This run uses the IHP SG13G2 PDK with a modified .lib file. The gates' delay, capacitance and power values were changed, so the results differ from those of the original IHP SG13G2. The other PDK files (.lef, .gds, wire RC) are unchanged.

[config.mk]
export PLATFORM = ihp-sg13g2
export DESIGN_NAME = ccd_line_sequencer
export DESIGN_NICKNAME = d
export VERILOG_FILES = /design/src/rtl/ccd_pkg.sv /design/src/rtl/ccd_line_sequencer_adc_serial_rx.sv /design/src/rtl/ccd_line_sequencer.sv
export SDC_FILE = /design/constraint.sdc
export NUM_CORES = 1
export LEC_CHECK = 0
export ABC_CLOCK_PERIOD_IN_PS = 3600
export CAP_MARGIN = 20
export CORE_MARGIN = 22
export CORE_UTILIZATION = 35
export CTS_CLUSTER_DIAMETER = 40
export DETAILED_ROUTE_END_ITERATION = 6
export DONT_BUFFER_PORTS = 1
export LIB_FILES = /design/modified/sg13g2_stdcell_typ_1p20V_25C.lib
export SLEW_MARGIN = 20
export SYNTH_ARGS = -nofsm -noshare
export SYNTH_HDL_FRONTEND = slang
export SYNTH_SLANG_ARGS = --single-unit
[constraint.sdc]
create_clock -name clk_80M -period 3.6 [get_ports clk_80M]
set_input_delay 0.72 -clock clk_80M [delete_from_list [all_inputs] [get_ports clk_80M]]
set_output_delay 0.72 -clock clk_80M [all_outputs]
set_load 0.02 [all_outputs]
[src/rtl/ccd_pkg.sv]
// Shared types and default timing constants for the linear-CCD line sequencer.
// Holds the line state enum, default phase positions and the pixel word type.
package ccd_pkg;

    typedef enum logic [2:0] {
        ST_IDLE,
        ST_CLOCKING,
        ST_INT_WAIT,
        ST_SH_PRE,
        ST_SH_HIGH,
        ST_SH_POST
    } state_t;

    localparam int PIX_TOTAL_DEF  = 2100;
    localparam int ACT_FIRST_DEF  = 1;
    localparam int ACT_LAST_DEF   = 2087;
    localparam int CAL_FIRST_DEF  = 32;
    localparam int CAL_LAST_DEF   = 2079;
    localparam int PIX_PERIOD_DEF = 40;
    localparam int P1_HI_DEF      = 4;
    localparam int P1_LO_DEF      = 24;
    localparam int RS_HI_DEF      = 1;
    localparam int RS_LO_DEF      = 5;
    localparam int CP_HI_DEF      = 8;
    localparam int CP_LO_DEF      = 14;
    localparam int CS_POS_DEF     = 29;
    localparam int ADC_BITS_DEF   = 16;
    localparam int SH_PRE_DEF     = 40;
    localparam int SH_WIDTH_DEF   = 4;
    localparam int SH_POST_DEF    = 40;

    typedef logic [ADC_BITS_DEF-1:0] pix_word_t;

endpackage

[src/rtl/ccd_line_sequencer_adc_serial_rx.sv]
// Serial ADC frame engine: on launch drives cs/sclk, shifts adc_sdo in MSB
// first and emits one word with the tags captured at launch.
// Ports: clk_80M, rst, launch, abort, tag_valid/sol/eol in; adc_cs, adc_sclk
// out; adc_sdo in; word_valid, word, word_sol, word_eol out.
module adc_serial_rx
    import ccd_pkg::*;
#(
    parameter int ADC_BITS = ADC_BITS_DEF
) (
    input  logic                clk_80M,
    input  logic                rst,
    input  logic                launch,
    input  logic                abort,
    input  logic                tag_valid,
    input  logic                tag_sol,
    input  logic                tag_eol,
    output logic                adc_cs,
    output logic                adc_sclk,
    input  logic                adc_sdo,
    output logic                word_valid,
    output logic [ADC_BITS-1:0] word,
    output logic                word_sol,
    output logic                word_eol
);

    localparam int KW = $clog2(2 * ADC_BITS + 2);
    localparam logic [KW-1:0] K_END = KW'(2 * ADC_BITS + 1);

    logic                active;
    logic [KW-1:0]       k;
    logic [KW-1:0]       kn;
    logic [ADC_BITS-1:0] shreg;
    logic                t_v;
    logic                t_s;
    logic                t_e;

    // k is the frame cycle currently on the pins; kn is the one being set up
    assign kn = k + 1'b1;

    always_ff @(posedge clk_80M) begin
        if (rst || abort) begin
            active     <= 1'b0;
            k          <= '0;
            adc_cs     <= 1'b1;
            adc_sclk   <= 1'b0;
            shreg      <= '0;
            t_v        <= 1'b0;
            t_s        <= 1'b0;
            t_e        <= 1'b0;
            word_valid <= 1'b0;
            word_sol   <= 1'b0;
            word_eol   <= 1'b0;
            word       <= '0;
        end else begin
            word_valid <= 1'b0;
            word_sol   <= 1'b0;
            word_eol   <= 1'b0;
            if (active) begin
                k <= kn;
                if (kn == K_END) begin
                    active     <= 1'b0;
                    adc_cs     <= 1'b1;
                    adc_sclk   <= 1'b0;
                    word_valid <= t_v;
                    word_sol   <= t_v & t_s;
                    word_eol   <= t_v & t_e;
                    if (t_v) begin
                        word <= shreg;
                    end
                end else if (kn[0]) begin
                    adc_sclk <= 1'b1;
                end else begin
                    // falling sclk: take the bit presented during the high phase
                    adc_sclk <= 1'b0;
                    shreg    <= {shreg[ADC_BITS-2:0], adc_sdo};
                end
            end else if (launch) begin
                active   <= 1'b1;
                k        <= '0;
                adc_cs   <= 1'b0;
                adc_sclk <= 1'b0;
                t_v      <= tag_valid;
                t_s      <= tag_sol;
                t_e      <= tag_eol;
            end
        end
    end

endmodule

[src/rtl/ccd_line_sequencer.sv]
// Linear-CCD line sequencer: pixel clocks, RS/CP/SH pulses, ADC framing and
// a single-clock pixel stream with sol/eol flags.
// Ports: clk_80M, rst, en, continuous, start, cal_mode, int_extra in;
// ccd_p1/p2/rs/cp/sh, adc_cs, adc_sclk out; adc_sdo in; pix_valid,
// pix_data, pix_sol, pix_eol, line_cnt, busy out.
module ccd_line_sequencer
    import ccd_pkg::*;
#(
    parameter int PIX_TOTAL  = PIX_TOTAL_DEF,
    parameter int ACT_FIRST  = ACT_FIRST_DEF,
    parameter int ACT_LAST   = ACT_LAST_DEF,
    parameter int CAL_FIRST  = CAL_FIRST_DEF,
    parameter int CAL_LAST   = CAL_LAST_DEF,
    parameter int PIX_PERIOD = PIX_PERIOD_DEF,
    parameter int P1_HI      = P1_HI_DEF,
    parameter int P1_LO      = P1_LO_DEF,
    parameter int RS_HI      = RS_HI_DEF,
    parameter int RS_LO      = RS_LO_DEF,
    parameter int CP_HI      = CP_HI_DEF,
    parameter int CP_LO      = CP_LO_DEF,
    parameter int CS_POS     = CS_POS_DEF,
    parameter int ADC_BITS   = ADC_BITS_DEF,
    parameter int SH_PRE     = SH_PRE_DEF,
    parameter int SH_WIDTH   = SH_WIDTH_DEF,
    parameter int SH_POST    = SH_POST_DEF
) (
    input  logic                clk_80M,
    input  logic                rst,
    input  logic                en,
    input  logic                continuous,
    input  logic                start,
    input  logic                cal_mode,
    input  logic [15:0]         int_extra,
    output logic                ccd_p1,
    output logic                ccd_p2,
    output logic                ccd_rs,
    output logic                ccd_cp,
    output logic                ccd_sh,
    output logic                adc_cs,
    output logic                adc_sclk,
    input  logic                adc_sdo,
    output logic                pix_valid,
    output logic [ADC_BITS-1:0] pix_data,
    output logic                pix_sol,
    output logic                pix_eol,
    output logic [15:0]         line_cnt,
    output logic                busy
);

    localparam int PW = $clog2(PIX_PERIOD);
    localparam int XW = $clog2(PIX_TOTAL);

    localparam logic [PW-1:0] PH_LAST = PW'(PIX_PERIOD - 1);
    localparam logic [PW-1:0] PH_P1HI = PW'(P1_HI);
    localparam logic [PW-1:0] PH_P1LO = PW'(P1_LO);
    localparam logic [PW-1:0] PH_RSHI = PW'(RS_HI);
    localparam logic [PW-1:0] PH_RSLO = PW'(RS_LO);
    localparam logic [PW-1:0] PH_CPHI = PW'(CP_HI);
    localparam logic [PW-1:0] PH_CPLO = PW'(CP_LO);
    localparam logic [PW-1:0] PH_CS   = PW'(CS_POS);

    localparam logic [XW-1:0] PX_LAST = XW'(PIX_TOTAL - 1);
    localparam logic [XW-1:0] ACT_LO  = XW'(ACT_FIRST);
    localparam logic [XW-1:0] ACT_HI  = XW'(ACT_LAST);
    localparam logic [XW-1:0] CAL_LO  = XW'(CAL_FIRST);
    localparam logic [XW-1:0] CAL_HI  = XW'(CAL_LAST);

    localparam logic [15:0] T_PRE  = 16'(SH_PRE - 1);
    localparam logic [15:0] T_HIGH = 16'(SH_WIDTH - 1);
    localparam logic [15:0] T_POST = 16'(SH_POST - 1);

    state_t        state;
    state_t        state_d;
    logic [15:0]   tmr;
    logic [15:0]   tmr_d;
    logic [PW-1:0] phase;
    logic [XW-1:0] pix;
    logic          last_cyc;
    logic          line_done;
    logic          run;
    logic [XW-1:0] rng_lo;
    logic [XW-1:0] rng_hi;
    logic          launch;

    assign last_cyc = (phase == PH_LAST) && (pix == PX_LAST);
    assign busy     = (state != ST_IDLE);
    assign ccd_p2   = ~ccd_p1;

    // Staying in CLOCKING is the only case where the CCD edge table applies
    assign run = (state == ST_CLOCKING) && (state_d == ST_CLOCKING);

    always_ff @(posedge clk_80M) begin
        if (rst) begin
            state <= ST_IDLE;
            tmr   <= '0;
        end else begin
            state <= state_d;
            tmr   <= tmr_d;
        end
    end

    always_comb begin
        state_d   = state;
        line_done = 1'b0;
        unique case (state)
            ST_IDLE: begin
                if (en && (continuous || start)) state_d = ST_CLOCKING;
            end
            ST_CLOCKING: begin
                if (last_cyc) begin
                    state_d = (int_extra != 16'd0) ? ST_INT_WAIT : ST_SH_PRE;
                end
            end
            ST_INT_WAIT: begin
                if (tmr == 16'd0) state_d = ST_SH_PRE;
            end
            ST_SH_PRE: begin
                if (tmr == 16'd0) state_d = ST_SH_HIGH;
            end
            ST_SH_HIGH: begin
                if (tmr == 16'd0) state_d = ST_SH_POST;
            end
            ST_SH_POST: begin
                if (tmr == 16'd0) begin
                    line_done = 1'b1;
                    state_d   = (en && continuous) ? ST_CLOCKING : ST_IDLE;
                end
            end
            default: state_d = ST_IDLE;
        endcase
        if (!en) begin
            state_d   = ST_IDLE;
            line_done = 1'b0;
        end
    end

    // Timed states load duration-1 on entry and leave when the count hits 0
    always_comb begin
        tmr_d = (tmr != 16'd0) ? tmr - 16'd1 : 16'd0;
        if (state_d != state) begin
            case (state_d)
                ST_INT_WAIT: tmr_d = int_extra - 16'd1;
                ST_SH_PRE:   tmr_d = T_PRE;
                ST_SH_HIGH:  tmr_d = T_HIGH;
                ST_SH_POST:  tmr_d = T_POST;
                default:     tmr_d = 16'd0;
            endcase
        end
    end

    always_ff @(posedge clk_80M) begin
        if (rst) begin
            phase    <= '0;
            pix      <= '0;
            ccd_p1   <= 1'b1;
            ccd_rs   <= 1'b0;
            ccd_cp   <= 1'b0;
            ccd_sh   <= 1'b0;
            line_cnt <= '0;
        end else begin
            if (line_done) line_cnt <= line_cnt + 16'd1;
            ccd_sh <= (state_d == ST_SH_HIGH);
            if (run) begin
                if (phase == PH_LAST) begin
                    phase <= '0;
                    pix   <= pix + 1'b1;
                end else begin
                    phase <= phase + 1'b1;
                end
                if (phase == PH_P1HI) ccd_p1 <= 1'b1;
                else if (phase == PH_P1LO) ccd_p1 <= 1'b0;
                if (phase == PH_RSHI) ccd_rs <= 1'b1;
                else if (phase == PH_RSLO) ccd_rs <= 1'b0;
                if (phase == PH_CPHI) ccd_cp <= 1'b1;
                else if (phase == PH_CPLO) ccd_cp <= 1'b0;
            end else begin
                phase  <= '0;
                pix    <= '0;
                ccd_p1 <= 1'b1;
                ccd_rs <= 1'b0;
                ccd_cp <= 1'b0;
            end
        end
    end

    // Range is picked per frame, so a cal_mode change hits the next launch
    assign rng_lo = cal_mode ? CAL_LO : ACT_LO;
    assign rng_hi = cal_mode ? CAL_HI : ACT_HI;
    assign launch = (state == ST_CLOCKING) && (phase == PH_CS);

    adc_serial_rx #(
        .ADC_BITS(ADC_BITS)
    ) u_adc (
        .clk_80M   (clk_80M),
        .rst       (rst),
        .launch    (launch),
        .abort     (!en),
        .tag_valid ((pix >= rng_lo) && (pix <= rng_hi)),
        .tag_sol   (pix == rng_lo),
        .tag_eol   (pix == rng_hi),
        .adc_cs    (adc_cs),
        .adc_sclk  (adc_sclk),
        .adc_sdo   (adc_sdo),
        .word_valid(pix_valid),
        .word      (pix_data),
        .word_sol  (pix_sol),
        .word_eol  (pix_eol)
    );

endmodule

[ihp-sg13g2_excerpts/config.mk]
# From ihp-sg13g2/config.mk (excerpt)
# The design's config.mk overrides what is set with ?=.
export DONT_USE_CELLS += \
sg13g2_lgcp_1 \
sg13g2_sighold \
sg13g2_slgcp_1 \
sg13g2_dfrbp_2
export IO_PLACER_V ?= Metal2
export IO_PLACER_H ?= Metal3
export CORE_MARGIN ?= 17.5
export PLACE_DENSITY ?= 0.65
export MIN_ROUTING_LAYER    ?= Metal2
export MAX_ROUTING_LAYER    ?= Metal5
[ihp-sg13g2_excerpts/tech.lef]
# From ihp-sg13g2/lef/sg13g2_tech.lef (excerpt)
LAYER Metal2
  TYPE ROUTING ;
  DIRECTION VERTICAL ;
  PITCH 0.48 ;
  WIDTH 0.20 ;
END Metal2
LAYER Metal3
  TYPE ROUTING ;
  DIRECTION HORIZONTAL ;
  PITCH 0.42 ;
  WIDTH 0.20 ;
END Metal3
LAYER Metal4
  TYPE ROUTING ;
  DIRECTION VERTICAL ;
  PITCH 0.48 ;
  WIDTH 0.20 ;
END Metal4
LAYER Metal5
  TYPE ROUTING ;
  DIRECTION HORIZONTAL ;
  PITCH 0.42 ;
  WIDTH 0.20 ;
END Metal5
# From ihp-sg13g2/lef/sg13g2_stdcell.lef (excerpt)
SITE CoreSite
  CLASS CORE ;
  SIZE 0.48 BY 3.78 ;
END CoreSite
[ihp-sg13g2_excerpts/setRC.tcl]
# From ihp-sg13g2/setRC.tcl (excerpt)
# Resistance in kohm and capacitance in pF, per um of wire. Final timing uses extracted values instead.
set_layer_rc -layer Metal2 -resistance 2.53519E-03 -capacitance 1.69121E-04
set_layer_rc -layer Metal3 -resistance 1.54329E-03 -capacitance 1.82832E-04
set_layer_rc -layer Metal4 -resistance 6.31424E-04 -capacitance 1.66454E-04
set_layer_rc -layer Metal5 -resistance 6.84051E-04 -capacitance 8.57431E-05
set_wire_rc -signal -resistance 2.07259E-03 -capacitance 1.73072E-04
set_wire_rc -clock -resistance 2.48603E-03 -capacitance 1.44812E-04
[ihp-sg13g2_excerpts/modified/cells.lib]
/* Modified .lib (not the original IHP SG13G2 values) */
/* An excerpt, not the whole library; the values are the modified ones that the flow read. It holds,
   for a selection of cell families, the type with the most instances after synthesis of run 1. Some
   cells of the worst setup path after synthesis of run 1 are included. Delay tables are given for
   some arcs of that path, cut to the rows and columns near its slews and loads. Where several
   tables fit an arc's edges, the slowest sets its delay; tables that set no delay on this path are
   left out. The other tables are samples, cut to their first index points. Other cells, attributes
   and tables are omitted. */
/* /design/modified/sg13g2_stdcell_typ_1p20V_25C.lib (modified) */
library (sg13g2_stdcell_typ_1p20V_25C) {
  delay_model : table_lookup;
  capacitive_load_unit (1,pf);
  leakage_power_unit : "1pW";
  time_unit : "1ns";
  voltage_unit : "1V";
  nom_voltage : 1.2;
  power_lut_template (POWER_7x7ds1) {
    variable_1 : input_transition_time;
    variable_2 : total_output_net_capacitance;
  }
  lu_table_template (TIMING_DELAY_7x7ds1) {
    variable_1 : input_net_transition;
    variable_2 : total_output_net_capacitance;
  }
  power_lut_template (passive_POWER_7x1ds1) {
    variable_1 : input_transition_time;
  }
  cell (sg13g2_a21oi_1) {
    area : 9.072;
    cell_leakage_power : 246.126;
    pin (Y) {
      direction : "output";
      function : "!((A1*A2)+B1)";
      timing () {
        related_pin : "A1";
        timing_sense : negative_unate;
        timing_type : combinational;
        cell_rise (TIMING_DELAY_7x7ds1) {
          index_1 ("0.0186, 0.0966");
          index_2 ("0.001, 0.0234, 0.039");
          values ( \
            "0.0562922, 0.214444, 0.322483", \
            "0.0871774, 0.253394, 0.361943" \
          );
        }
      }
    }
    pin (A1) {
      direction : "input";
      capacitance : 0.00394824;
    }
    pin (A2) {
      direction : "input";
      capacitance : 0.00399483;
    }
    pin (B1) {
      direction : "input";
      capacitance : 0.00377056;
    }
  }
  cell (sg13g2_and2_1) {
    area : 9.072;
    cell_leakage_power : 213.296;
    pin (X) {
      direction : "output";
      function : "(A*B)";
    }
    pin (A) {
      direction : "input";
      capacitance : 0.00358501;
    }
    pin (B) {
      direction : "input";
      capacitance : 0.00357593;
    }
  }
  cell (sg13g2_and4_1) {
    area : 14.5152;
    pin (X) {
      direction : "output";
      function : "(A*B*C*D)";
      timing () {
        related_pin : "C";
        timing_sense : positive_unate;
        timing_type : combinational;
        cell_rise (TIMING_DELAY_7x7ds1) {
          index_1 ("0.3294, 0.6408");
          index_2 ("0.001, 0.0234, 0.039");
          values ( \
            "0.395156, 0.553214, 0.635861", \
            "0.486355, 0.654316, 0.738239" \
          );
        }
      }
    }
    pin (A) {
      direction : "input";
      capacitance : 0.00334138;
    }
    pin (B) {
      direction : "input";
      capacitance : 0.00351906;
    }
    pin (C) {
      direction : "input";
      capacitance : 0.00351258;
    }
    pin (D) {
      direction : "input";
      capacitance : 0.0035238;
    }
  }
  cell (sg13g2_buf_1) {
    area : 7.2576;
    cell_leakage_power : 206.293;
    pin (X) {
      direction : "output";
      function : "A";
    }
    pin (A) {
      direction : "input";
      capacitance : 0.00237656;
    }
  }
  cell (sg13g2_buf_2) {
    area : 9.072;
    pin (X) {
      direction : "output";
      function : "A";
      timing () {
        related_pin : "A";
        timing_sense : positive_unate;
        timing_type : combinational;
        cell_rise (TIMING_DELAY_7x7ds1) {
          index_1 ("0.0186, 0.0966");
          index_2 ("0.001, 0.0468, 0.078");
          values ( \
            "0.0913913, 0.205709, 0.277046", \
            "0.152419, 0.268498, 0.339757" \
          );
        }
      }
    }
    pin (A) {
      direction : "input";
      capacitance : 0.00275022;
    }
  }
  cell (sg13g2_dfrbpq_1) {
    area : 48.9888;
    cell_leakage_power : 1102.71;
    pin (Q) {
      direction : "output";
      function : "IQ";
      timing () {
        related_pin : "CLK";
        timing_sense : non_unate;
        timing_type : rising_edge;
        cell_rise (TIMING_DELAY_7x7ds1) {
          index_1 ("0.0186, 0.0966");
          index_2 ("0.001, 0.0234");
          values ( \
            "0.162564, 0.230418", \
            "0.201638, 0.27009" \
          );
        }
      }
    }
    pin (CLK) {
      direction : "input";
      capacitance : 0.00368367;
      internal_power () {
        rise_power (passive_POWER_7x1ds1) {
          index_1 ("0.0186, 0.0966");
          values ( \
            "0.0142504, 0.013752" \
          );
        }
      }
    }
    pin (D) {
      direction : "input";
      capacitance : 0.00188809;
    }
    pin (RESET_B) {
      direction : "input";
      capacitance : 0.00676526;
    }
    ff (IQ,IQN) {
      clear : "RESET_B'";
      clocked_on : "CLK";
      next_state : "D";
    }
  }
  cell (sg13g2_inv_1) {
    area : 5.4432;
    cell_leakage_power : 158.138;
    pin (Y) {
      direction : "output";
      function : "!(A)";
      timing () {
        related_pin : "A";
        timing_sense : negative_unate;
        timing_type : combinational;
        cell_rise (TIMING_DELAY_7x7ds1) {
          index_1 ("0.0186, 0.0966");
          index_2 ("0.001, 0.0234, 0.039");
          values ( \
            "0.0310527, 0.128194, 0.193487", \
            "0.0601484, 0.192342, 0.260236" \
          );
        }
      }
    }
    pin (A) {
      direction : "input";
      capacitance : 0.00286745;
    }
  }
  cell (sg13g2_nand2_1) {
    area : 7.2576;
    cell_leakage_power : 104.807;
    pin (Y) {
      direction : "output";
      function : "!(A*B)";
      internal_power () {
        related_pin : "B";
        rise_power (POWER_7x7ds1) {
          index_1 ("0.0186, 0.0966, 0.174");
          index_2 ("0.001, 0.0234, 0.039");
          values ( \
            "0.00285804, 0.00307421, 0.00303805", \
            "0.00263453, 0.00287476, 0.00288238", \
            "0.00280498, 0.00278441, 0.00283878" \
          );
        }
      }
    }
    pin (A) {
      direction : "input";
      capacitance : 0.0031168;
    }
    pin (B) {
      direction : "input";
      capacitance : 0.00321637;
    }
  }
  cell (sg13g2_nand3_1) {
    area : 9.072;
    pin (Y) {
      direction : "output";
      function : "!(A*B*C)";
      timing () {
        related_pin : "C";
        timing_sense : negative_unate;
        timing_type : combinational;
        cell_fall (TIMING_DELAY_7x7ds1) {
          index_1 ("0.0186, 0.0966, 0.174");
          index_2 ("0.001, 0.0234");
          values ( \
            "0.0765825, 0.257967", \
            "0.111076, 0.299842", \
            "0.133851, 0.335245" \
          );
        }
      }
    }
    pin (A) {
      direction : "input";
      capacitance : 0.00311015;
    }
    pin (B) {
      direction : "input";
      capacitance : 0.00325025;
    }
    pin (C) {
      direction : "input";
      capacitance : 0.0032175;
    }
  }
  cell (sg13g2_nand4_1) {
    area : 10.8864;
    pin (Y) {
      direction : "output";
      function : "!(A*B*C*D)";
      timing () {
        related_pin : "C";
        timing_sense : negative_unate;
        timing_type : combinational;
        cell_fall (TIMING_DELAY_7x7ds1) {
          index_1 ("0.0186, 0.0966");
          index_2 ("0.001, 0.0234");
          values ( \
            "0.106114, 0.344533", \
            "0.140486, 0.384717" \
          );
        }
      }
    }
    pin (A) {
      direction : "input";
      capacitance : 0.00310071;
    }
    pin (B) {
      direction : "input";
      capacitance : 0.00325117;
    }
    pin (C) {
      direction : "input";
      capacitance : 0.0032714;
    }
    pin (D) {
      direction : "input";
      capacitance : 0.00323929;
    }
  }
  cell (sg13g2_nor2_1) {
    area : 7.2576;
    cell_leakage_power : 103.654;
    pin (Y) {
      direction : "output";
      function : "!(A+B)";
      internal_power () {
        related_pin : "B";
        rise_power (POWER_7x7ds1) {
          index_1 ("0.0186, 0.0966, 0.174");
          index_2 ("0.001, 0.0234");
          values ( \
            "0.00218997, 0.00259958", \
            "0.00210819, 0.00235125", \
            "0.00225926, 0.00232957" \
          );
        }
      }
    }
    pin (A) {
      direction : "input";
      capacitance : 0.0044698;
    }
    pin (B) {
      direction : "input";
      capacitance : 0.00429102;
    }
  }
  cell (sg13g2_nor4_2) {
    area : 21.7728;
    pin (Y) {
      direction : "output";
      function : "!(A+B+C+D)";
      timing () {
        related_pin : "D";
        timing_sense : negative_unate;
        timing_type : combinational;
        cell_rise (TIMING_DELAY_7x7ds1) {
          index_1 ("0.174, 0.3294");
          index_2 ("0.001, 0.0468, 0.078");
          values ( \
            "0.120071, 0.451761, 0.664793", \
            "0.14882, 0.517948, 0.732245" \
          );
        }
      }
    }
    pin (A) {
      direction : "input";
      capacitance : 0.00846555;
    }
    pin (B) {
      direction : "input";
      capacitance : 0.00840423;
    }
    pin (C) {
      direction : "input";
      capacitance : 0.00833793;
    }
    pin (D) {
      direction : "input";
      capacitance : 0.00813494;
    }
  }
  cell (sg13g2_o21ai_1) {
    area : 9.072;
    cell_leakage_power : 198.825;
    pin (Y) {
      direction : "output";
      function : "!((A1+A2)*B1)";
      timing () {
        related_pin : "A1";
        timing_sense : negative_unate;
        timing_type : combinational;
        cell_rise (TIMING_DELAY_7x7ds1) {
          index_1 ("0.0186, 0.0966, 0.174");
          index_2 ("0.001, 0.0234, 0.039");
          values ( \
            "0.0668415, 0.223627, 0.330984", \
            "0.0953483, 0.256032, 0.363672", \
            "0.113884, 0.283765, 0.391799" \
          );
        }
      }
    }
    pin (A1) {
      direction : "input";
      capacitance : 0.00350641;
    }
    pin (A2) {
      direction : "input";
      capacitance : 0.00347422;
    }
    pin (B1) {
      direction : "input";
      capacitance : 0.00333802;
    }
  }
  cell (sg13g2_or2_1) {
    area : 9.072;
    cell_leakage_power : 163.151;
    pin (X) {
      direction : "output";
      function : "(A+B)";
      timing () {
        related_pin : "A";
        timing_sense : positive_unate;
        timing_type : combinational;
        cell_rise (TIMING_DELAY_7x7ds1) {
          index_1 ("0.0186, 0.0966, 0.174");
          index_2 ("0.001, 0.0234");
          values ( \
            "0.0636944, 0.138245", \
            "0.105689, 0.180832", \
            "0.132772, 0.208896" \
          );
        }
      }
    }
    pin (A) {
      direction : "input";
      capacitance : 0.002765;
    }
    pin (B) {
      direction : "input";
      capacitance : 0.00257277;
    }
  }
  cell (sg13g2_tiehi) {
    area : 7.2576;
    cell_leakage_power : 87.6798;
    pin (L_HI) {
      direction : "output";
      function : "1";
    }
  }
  cell (sg13g2_xnor2_1) {
    area : 14.5152;
    cell_leakage_power : 465.493;
    pin (Y) {
      direction : "output";
      function : "!(A^B)";
    }
    pin (A) {
      direction : "input";
      capacitance : 0.00860134;
    }
    pin (B) {
      direction : "input";
      capacitance : 0.00778511;
    }
  }
  cell (sg13g2_xor2_1) {
    area : 14.5152;
    pin (X) {
      direction : "output";
      function : "(A^B)";
      timing () {
        related_pin : "B";
        timing_sense : positive_unate;
        timing_type : combinational;
        when : "!A";
        cell_fall (TIMING_DELAY_7x7ds1) {
          index_1 ("0.0966, 0.174, 0.3294");
          index_2 ("0.001, 0.0234");
          values ( \
            "0.146953, 0.22864", \
            "0.174797, 0.258539", \
            "0.214273, 0.302102" \
          );
        }
      }
    }
    pin (A) {
      direction : "input";
      capacitance : 0.00879026;
    }
    pin (B) {
      direction : "input";
      capacitance : 0.00785748;
    }
  }
}
Results with the modified .lib:
; The excerpt's cells in the synthesized netlist of run 1
[synth_cell_usage]
columns = lib_cell, n, area_um2
row1 = dfrbpq_1, 104, 5094.8
row2 = nand2_1, 97, 704.0
row3 = nor2_1, 66, 479.0
row4 = a21oi_1, 46, 417.3
row5 = o21ai_1, 41, 372.0
row6 = xnor2_1, 27, 391.9
row7 = nand3_1, 26, 235.9
row8 = xor2_1, 25, 362.9
row9 = buf_1, 24, 174.2
row10 = inv_1, 19, 103.4
row11 = and2_1, 15, 136.1
row12 = nand4_1, 13, 141.5
row13 = buf_2, 11, 99.8
row14 = and4_1, 5, 72.6
row15 = or2_1, 5, 45.4
row16 = nor4_2, 3, 65.3
row17 = tiehi, 1, 7.3
row18 = other types (17), 94, 1044.7
row19 = total, 622, 9948.0

; Worst setup path after synthesis of run 1, arc by arc
; Ideal clock, no wire load.
[synth_path_start]
path_kind = input port to flip-flop
input_arrival_ns = 0.7200
[synth_arcs]
columns = lib_cell, pins, edges, in_slew_ns, fanout, load_cap_pF, cell_delay_ns
row1 = buf_2, A to X, rise to rise, 0.0000, 8, 0.0289, 0.1463
row2 = and2_1, A to X, rise to rise, 0.1123, 3, 0.0100, 0.2359
row3 = nand3_1, C to Y, rise to fall, 0.1008, 2, 0.0120, 0.2054
row4 = nor4_2, D to Y, fall to rise, 0.1836, 7, 0.0280, 0.3186
row5 = and4_1, C to X, rise to rise, 0.3464, 1, 0.0091, 0.4578
row6 = buf_8, A to X, rise to rise, 0.1205, 8, 0.0309, 0.1846
row7 = nand4_1, C to Y, rise to fall, 0.0544, 1, 0.0077, 0.1943
row8 = xor2_1, B to X, fall to fall, 0.1913, 1, 0.0042, 0.1912
row9 = nor2_1, B to Y, fall to rise, 0.0978, 1, 0.0019, 0.0738
[synth_capture]
arrival_time_ns = 2.7279
required_ns = 3.4626
setup_slack_ns = 0.7347

Results with the modified .lib:
==> run summary, run 1 <==
Post-CTS Setup Repair Bufs - 0
Sequential Power Share - 0.553
die width - 213 microns
#FFs+latches synth - 104
Ports - 66
DRT Pass-1 Iters - 4
Synth Area per Inst - 16.0 sq um
most frequent cells in the layout - 104 x dfrbpq_1, 104 x tiehi, 97 x nand2_1
Setup TNS Final - 0 ns
Period minus WS final - 2.79 ns
max-fanout violation count - 1
Yosys Warn Count - 1
total CTS buffers - 17
CP Data Arrival Time - 3.21 ns
Max Fclk - 358 MHz
r2r worst-path depth - 8
fin nets - 751
total power per unit cell area - 344 mW/mm^2
Worst Setup Start Kind - flip-flop
GRT Total Usage - 0.0503
fraction of layout cells with a size suffix above 1 - 0.0436
DPL Wire Length - 12,300 microns
Metal4 WL post-DR - 193 microns
DRC - 0
slew margin rel. - 0.814
Max Cap Violations - 0
CTS Hold Bufs - 0
TritonCTS clock tree - done
WL Metal2 - 8450 microns
Synth Cell Area - 0.00995 sq mm
grt ovf - 0
vias - 4,081
worst-path fanout max - 8
Gate power share - 0.121
ant diodes - 0
Final Util - 0.405
final number of max-transition violations - 0
largest net degree at the start of global routing - 22
first-pass GRT wire length - 26,300 microns
ANT nets after route - 0
H-tree Lvls - 4
Sw Pwr - 718 uW
CTS resizes - 0
Tapcells - 0
reg2reg start - phase[1]
register area share after synthesis - 0.512
Crit Path Class - reg -> reg
area of the core - 0.0280 sq mm
vias in the first global route - 4,274
CTS Root Cell - buf_8
required time worst endpoint - 4.02 ns
Worst Hold Depth - 1
WL final - 16,200 microns
crit end category - flip-flop
Post-Synthesis Cells - 622
die area - 0.0452 sq mm
Hold/Removal Path Class - in -> reg
Power Total - 3.90 mW
Starting DRT DRC Count - 140
clock slew at reported path FFs - 0.06 ns
DIE HEIGHT - 213 microns
Hold Fails Final Rpt - 0
Metal3 Wirelength - 7560 microns
Initial Util - 0.355
initial antenna violation count - 0
RSZ-0062 raised after global routing - no
top_reg_cell synth - dfrbpq_1
Unique masters post-synth - 34
Leak - 1690 nW
Final Skew - 0.00786 ns
status - finished with violations
switching share of power - 0.184
HP Start - rst
# setup viols final - 0
Core Rows - 44
Slew @ Worst Pin - 0.466 ns
Worst-Skew Late Latency - 0.54 ns
Internal - 3.18 mW
DR vias/cell - 5.56
failing checks - max-fanout violations
IO Port Bufs - 0
Period Utilization, post-route - 0.776
wire length per cell - 22.1 microns
Worst VDD drop - 10.9 mV
area delta synth->final - 14.0%
clock sink count - 104
gpl congestion - 0.496
Clock power frac - 0.326
fillers - 1,739
Max Buffers Root-to-Sink - 2
FF-to-FF End - tmr[1]
r2r setup slk - 0.81 ns
Hold Path Sink - line_cnt[3]
-- worst max-delay path, cell delays in order, from the launching register on --
cell and delay (ns):
dfrbpq_1 0.31, nand4_1 0.32, nor3_2 0.29, nand4_1 0.44, a221oi_1 0.47, nor3_1 0.27
buf_1 0.33, a22oi_1 0.15, inv_1 0.09
-- power by group through the flow --
| stage | logic, mW | registers, mW | clock network, mW |
|---|---|---|---|
| 3_3_place_gp | 0.463 | 2.19 | 0 |
| 6_report | 0.473 | 2.15 | 1.27 |
| 3_5_place_dp | 0.468 | 2.19 | 0 |
| 2_1_floorplan | 0.431 | 2.18 | 0 |
| 5_1_grt | 0.522 | 2.16 | 1.34 |
| 4_1_cts | 0.470 | 2.15 | 1.30 |
-- per-stage QoR --
stage,cell area [sq um],setup slack [ns],instances,hold WS (ns)
floorplan,10700,0.735,725,0.313
global placement,10500,0.710,709,0.327
detailed placement,10500,0.605,709,0.331
CTS,11300,0.771,734,0.212
global route,11300,0.470,734,0.189
finish,11300,0.806,734,0.231
-- layout make-up --
class	instances	area, sq um	area share
Tie cell	104	755	0.0665
Inverter	19	103	0.00912
Timing Repair Buffer	28	203	0.0179
Multi-Input combinational cell	454	4320	0.381
Sequential cell	104	5090	0.449
Clock buffer	25	865	0.0763
-- routing by layer --
metal	share of wire	vias up	global-route usage
Metal1	-	2282	-
Metal2	0.52	1759	0.121
Metal3	0.47	40	0.0837
Metal4	0.012	0	0
Metal5	0	-	0
-- sequential cells by signal, summed over array words and instances, names as in the netlist, 3 cells and up --
name	flops
u_adc.k	6
tmr	16
state	3
phase	6
u_adc.word	16
pix	12
u_adc.shreg	16
line_cnt	16
-- worst max path at each step --
stage | end | cells after the start | slack (ns) | start
2_1_floorplan | line_cnt[13] | 9 | 0.73 | en
3_3_place_gp | ccd_p1 | 8 | 0.71 | int_extra[1]
3_5_place_dp | ccd_p1 | 8 | 0.61 | int_extra[1]
4_1_cts | tmr[2] | 8 | 0.77 | phase[1]
5_1_grt | tmr[2] | 8 | 0.47 | phase[1]
6_report | tmr[1] | 8 | 0.81 | phase[1]
-- cells in the mapped netlist (15+ instances only) --
cell	n	area [sq um]
nor2_1	66	479
inv_1	19	103
buf_1	24	174
a21oi_1	46	417
nand3_1	26	236
nor3_1	19	172
o21ai_1	41	372
dfrbpq_1	104	5090
nand2_1	97	704
xor2_1	25	363
and2_1	15	136
xnor2_1	27	392
nor2b_1	16	145
-- kinds of logic after synthesis --
group / share of synthesized area
AND/OR/NAND/NOR: 0.260
flip-flops: 0.512
AO/OA/AOI/OAI: 0.0985
buffers and inverters: 0.0529
XOR/XNOR: 0.0759
other: 0.000730
(Power assumes the default switching activity.)
==> run 2: changes to the inputs <==
Settings changed: ABC_CLOCK_PERIOD_IN_PS 3600 to 2800.
Clock period 3.6 ns to 2.8 ns, I/O delays scaled along.
Results with the modified .lib:
==> run 2 against run 1 <==
  * The run still ends with max-fanout violations unresolved
  * Register-to-register slack got worse by 0.51 ns
  * Sequential cell count stayed put
  * Global-route usage hardly changed
  * Core utilization is 0.29 points higher
  * Setup slack worse by 0.51 ns
  * Worst hold slack worse by 0.16 ns
  * Critical endpoint is now line_cnt[14]
  * Largest cell class unchanged
  * Largest power group unchanged
==> run summary, run 2 (same netlist as run 1, synthesis figures left out) <==
status - finished with violations
gpl congestion - 0.502 (+1.1%)
final design area excluding fillers - 0.0114 sq mm (+0.72%)
max-fanout violation count - 1 (unchanged)
first-pass GRT wire length - 26,400 microns (+0.19%)
# setup viols final - 0 (unchanged)
total CTS buffers - 17 (unchanged)
GRT Total Usage - 0.0502 (-0.0000864)
ant diodes - 0 (unchanged)
CTS Hold Bufs - 0 (unchanged)
switching share of power - 0.185 (+0.000817)
Clock power frac - 0.322 (-0.004)
Max Buffers Root-to-Sink - 2 (unchanged)
fillers - 1,730 (-0.52%)
wire length per cell - 21.9 microns (-0.85%)
vias in the first global route - 4,272 (-0.047%)
fin nets - 761 (+1.3%)
final number of max-transition violations - 0 (unchanged)
clock slew at reported path FFs - 0.06 ns (about the same)
die width - 213 microns (unchanged)
Ports - 66 (unchanged)
DR vias/cell - 5.50 (-1.1%)
Leak - 1690 nW (-0.28%)
Placed Area - 0.0105 sq mm (+0.57%)
Sw Pwr - 931 uW (+30%)
area of the core - 0.0280 sq mm (unchanged)
Crit Path Class - reg -> reg
largest net degree at the start of global routing - 22 (unchanged)
Gate power share - 0.126 (+0.005)
required time worst endpoint - 3.22 ns (-0.80 ns)
Final Skew - 0.00918 ns (+0.00132 ns)
Max Cap Violations - 0 (unchanged)
DIE HEIGHT - 213 microns (unchanged)
Period Utilization, post-route - 0.893 (+0.117)
Core Rows - 44 (unchanged)
cell count after placement - 717 (+1.1%)
total power per unit cell area - 440 mW/mm^2 (+28%)
Worst-Skew Late Latency - 0.54 ns (about the same)
Max Fclk - 400 MHz (+12%)
WL final - 16,300 microns (+0.50%)
Worst VDD drop - 5.54 mV (-49%)
Hold/Removal Path Class - in -> reg
grt ovf - 0 (unchanged)
Non-Filler Instances - 744 (+1.4%)
CTS Root Cell - buf_8
Post-CTS Setup Repair Bufs - 0 (unchanged)
Internal - 4.09 mW (+29%)
Tapcells - 0 (unchanged)
failing checks - max-fanout violations
clock sink count - 104 (unchanged)
Slew @ Worst Pin - 0.459 ns (-0.00711 ns)
Hold Fails Final Rpt - 0 (unchanged)
r2r setup slk - 0.30 ns (-0.51 ns)
Period minus WS final - 2.50 ns (-0.294 ns)
most frequent cells in the layout - 104 x dfrbpq_1, 104 x tiehi, 97 x nand2_1
area delta synth->final - 14.8%
ANT nets after route - 0 (unchanged)
slew margin rel. - 0.817 (+0.00284)
CTS resizes - 0 (unchanged)
Setup TNS Final - 0 ns (unchanged)
TritonCTS clock tree - done
hold slack - 0.0727 ns (-0.159 ns)
Sequential Power Share - 0.552 (about the same)
crit end category - flip-flop
DRT Pass-1 Iters - 4 (unchanged)
fraction of layout cells with a size suffix above 1 - 0.0457 (+0.00210)
initial antenna violation count - 0 (unchanged)
H-tree Lvls - 4 (unchanged)
CP Data Arrival Time - 2.92 ns (-0.29 ns)
Starting DRT DRC Count - 200 (+43%)
IO Port Bufs - 0 (unchanged)
DRC - 0 (unchanged)
die area - 0.0452 sq mm (unchanged)
worst-path fanout max - 8 (unchanged)
vias - 4,093 (+0.29%)
Initial Util - 0.355 (unchanged)
RSZ-0062 raised after global routing - no
Worst Setup Start Kind - flip-flop
DPL Wire Length - 12,800 microns (+4.1%)
## run 2: cell types whose count changed in the layout (fill, tap and decap cells not counted)
cell,previous run,this run
buf_4,8,9
buf_1,28,36
buf_2,0,1
## run 2: area by class of cell
| class | count | area, sq um | area share |
|---|---|---|---|
| multi-input cells | 454 | 4320 | 0.378 |
| clock buffers | 25 | 865 | 0.0758 |
| repair buffers | 38 | 285 | 0.0249 |
| tie cells | 104 | 755 | 0.0661 |
| inverters | 19 | 103 | 0.00905 |
| flip-flops and latches | 104 | 5090 | 0.446 |
## run 2: power by group through the flow
stage / combinational [mW] / sequential [mW] / clock, mW
after floorplan: 0.554 / 2.80 / 0
after global placement: 0.617 / 2.82 / 0
after detailed placement: 0.630 / 2.82 / 0
after CTS: 0.634 / 2.77 / 1.66
after global routing: 0.698 / 2.78 / 1.71
final: 0.636 / 2.77 / 1.62
## run 2: path summary, 6_finish.rpt
kind,start,endpoint,cells past startpoint
worst max-delay path,tmr[0],line_cnt[14],7
worst min-delay path,rst,line_cnt[5],1
worst max register to register,tmr[0],line_cnt[14],7
worst min register to register,u_adc.shreg[15],u_adc.word[15],2
## run 2: routing by layer
layer / track usage / vias up / wire length, microns
Metal1: - / 2300 / -
Metal2: 0.120 / 1751 / 8700
Metal3: 0.0839 / 42 / 7320
Metal4: 0.000593 / 0 / 251
Metal5: 0 / - / 0
## run 2: through the flow
stage / power (mW) / setup WS (ns) / util
5_1_grt: 5.19 / 0.103 / 0.408
3_5_place_dp: 3.45 / 0.185 / 0.376
6_report: 5.03 / 0.300 / 0.408
3_3_place_gp: 3.44 / 0.257 / 0.376
4_1_cts: 5.06 / 0.182 / 0.407
2_1_floorplan: 3.36 / 0.0947 / -
## run 2: worst max-delay path, stage by stage (launching register included)
cell and delay (ns):
dfrbpq_1 0.27, nor4_2 0.31, nand2_2 0.30, nor4_2 0.29, and4_1 0.60, nand4_1 0.31
xor2_1 0.21, nor2_1 0.08
==> run 3: changes to the inputs <==
Settings changed: ABC_CLOCK_PERIOD_IN_PS 2800 to 2400, REMOVE_ABC_BUFFERS set to 1.
Clock period 2.8 ns to 2.4 ns, I/O delays scaled along.
Results with the modified .lib:
==> run 3 against run 2 <==
  * The flow still finishes with violations (max-fanout violations)
  * Non-clock buffer count up 35
  * Final area up 2.8%
  * Highest routed layer unchanged
  * Cell count up 4.7%
  * Setup slack worse by 0.17 ns
  * Critical path depth down 3
  * Via count up 4.4%
  * Register-to-register slack worse by 0.16 ns
==> run summary, run 3 (same netlist as run 1, synthesis figures left out) <==
largest net degree at the start of global routing - 17 (-23%)
Ports - 66 (unchanged)
clock slew at reported path FFs - 0.06 ns (about the same)
DR vias/cell - 5.49 (-0.27%)
area delta synth->final - 18.1%
Crit Path Class - reg -> out
reg2reg start - pix[9]
Worst-Skew Late Latency - 0.54 ns (about the same)
Max Cap Violations - 0 (unchanged)
GRT Total Usage - 0.0501 (about the same)
Tapcells - 0 (unchanged)
IO Port Bufs - 0 (unchanged)
CP Data Arrival Time - 1.79 ns (-1.13 ns)
first-pass GRT wire length - 26,200 microns (-0.55%)
final number of max-transition violations - 0 (unchanged)
Starting DRT DRC Count - 186 (-7.0%)
max-fanout violation count - 1 (unchanged)
HP Start - adc_sdo
total CTS buffers - 17 (unchanged)
most frequent cells in the layout - 104 x dfrbpq_1, 104 x tiehi, 97 x nand2_1
Core Rows - 44 (unchanged)
vias in the first global route - 4,206 (-1.5%)
r2r worst-path depth - 9 (+2)
DPL Wire Length - 12,900 microns (+1.1%)
r2r setup slk - 0.14 ns (-0.16 ns)
ant diodes - 0 (unchanged)
status - finished with violations
Leak - 1670 nW (-0.97%)
# setup viols final - 0 (unchanged)
wire length per cell - 21.4 microns (-2.1%)
DRC - 0 (unchanged)
Max Buffers Root-to-Sink - 2 (unchanged)
DRT Pass-1 Iters - 4 (unchanged)
Worst Setup Start Kind - flip-flop
FF-to-FF End - tmr[2]
fin nets - 796 (+4.6%)
failing checks - max-fanout violations
CTS Root Cell - buf_8
DP Worst Slack - 0.0252 ns (-0.159 ns)
Period minus WS final - 2.27 ns
area of the core - 0.0280 sq mm (unchanged)
worst-path fanout max - 8 (unchanged)
Crit path top cell by count - buf_1
Hold/Removal Path Class - in -> reg
Max Fclk - 440 MHz
die width - 213 microns (unchanged)
TritonCTS clock tree - done
fraction of layout cells with a size suffix above 1 - 0.0591 (+0.0134)
RSZ-0062 raised after global routing - yes
Initial Util - 0.355 (unchanged)
ANT nets after route - 0 (unchanged)
Slew @ Worst Pin - 0.439 ns (-0.0199 ns)
required time worst endpoint - 1.92 ns (-1.30 ns)
DIE HEIGHT - 213 microns (unchanged)
CP startpoint - state[1]
Setup TNS Final - 0 ns (unchanged)
total power per unit cell area - 506 mW/mm^2 (+15%)
gpl congestion - 0.485 (-3.5%)
clock sink count - 104 (unchanged)
initial antenna violation count - 0 (unchanged)
die area - 0.0452 sq mm (unchanged)
slew margin rel. - 0.825 (+0.00792)
Period Utilization, post-route - 0.948
final worst slack - 0.126 ns (-0.174 ns)
Setup crit end - busy
Worst VDD drop - 5.96 mV (+7.7%)
CP Cell Sequence - nor2_1, buf_1, nand2_1, buf_1
WL final - 16,700 microns (+2.5%)
grt ovf - 0 (unchanged)
crit end category - primary output
H-tree Lvls - 4 (unchanged)
Hold Fails Final Rpt - 0 (unchanged)
Slowest-stage cell, CP - buf_1
Largest stage delay, worst path - 0.30 ns (-0.30 ns)
vias - 4,274 (+4.4%)
Final Skew - 0.00736 ns (-0.00182 ns)
-- run 3: cell types whose count changed in the layout (fill, tap and decap cells not counted), moves of 2 or more --
cell / before / now
buf_4: 9 / 11
nor4_2: 3 / 6
buf_2: 1 / 6
nor4_1: 11 / 8
buf_1: 36 / 63
-- run 3: repair_timing --
action | 4_1_cts | 5_1_grt
gates resized for setup | 0 | 7
endpoints found under the setup margin | 0 | 40
hold endpoints to repair | 16 | 0
setup buffers | 0 | 7
hold buffers | 1 | 0
-- run 3: power breakdown --
| group | switching [mW] | internal (mW) | total, mW |
|---|---|---|---|
| logic | 0.452 | 0.353 | 0.805 |
| registers | 0.0726 | 3.16 | 3.24 |
| clock network | 0.589 | 1.31 | 1.90 |
| total | 1.11 | 4.82 | 5.94 |
-- run 3: per-stage QoR --
stage | cells | area (sq um) | utilization | hold slack (ns) | total power [mW]
after global placement | 743 | 10800 | 0.384 | 0.328 | 4.06
after CTS | 769 | 11600 | 0.415 | 0.0492 | 5.96
after detailed placement | 743 | 10800 | 0.384 | 0.335 | 4.07
final | 779 | 11700 | 0.419 | 0.0769 | 5.94
after global routing | 779 | 11700 | 0.419 | 0.0287 | 6.12
after floorplan | 681 | 10300 | - | 0.313 | 3.88
-- run 3: layout make-up --
class	instances	area [sq um]
tie cells	104	755
clock buffers	25	865
inverters	19	103
multi-input cells	454	4360
repair buffers	73	572
flip-flops and latches	104	5090
fillers	1697	16300
-- run 3: worst max-delay path: cells and delay by family (launching register included) --
kind | cells | cell delay (ns)
AND/OR/NAND/NOR | 2 | 0.42
flip-flops | 1 | 0.28
buffers and inverters | 2 | 0.56
-- run 3: how the worst min path moves through the flow --
stage	to	slack, ns	depth (start not counted)
final	u_adc.shreg[0]	0.08	2
after global routing	u_adc.shreg[0]	0.03	2
after CTS	u_adc.shreg[0]	0.05	2
after detailed placement	u_adc.word[15]	0.34	2
after global placement	u_adc.word[15]	0.33	2
after floorplan	u_adc.t_e	0.31	2
-- run 3: metal layers --
layer	vias up	wire, microns	track usage	part of all wire
Metal5	-	0	0	0
Metal4	0	192	0	0.012
Metal3	59	6800	0.0776	0.41
Metal2	1836	9690	0.129	0.58
Metal1	2379	-	-	-
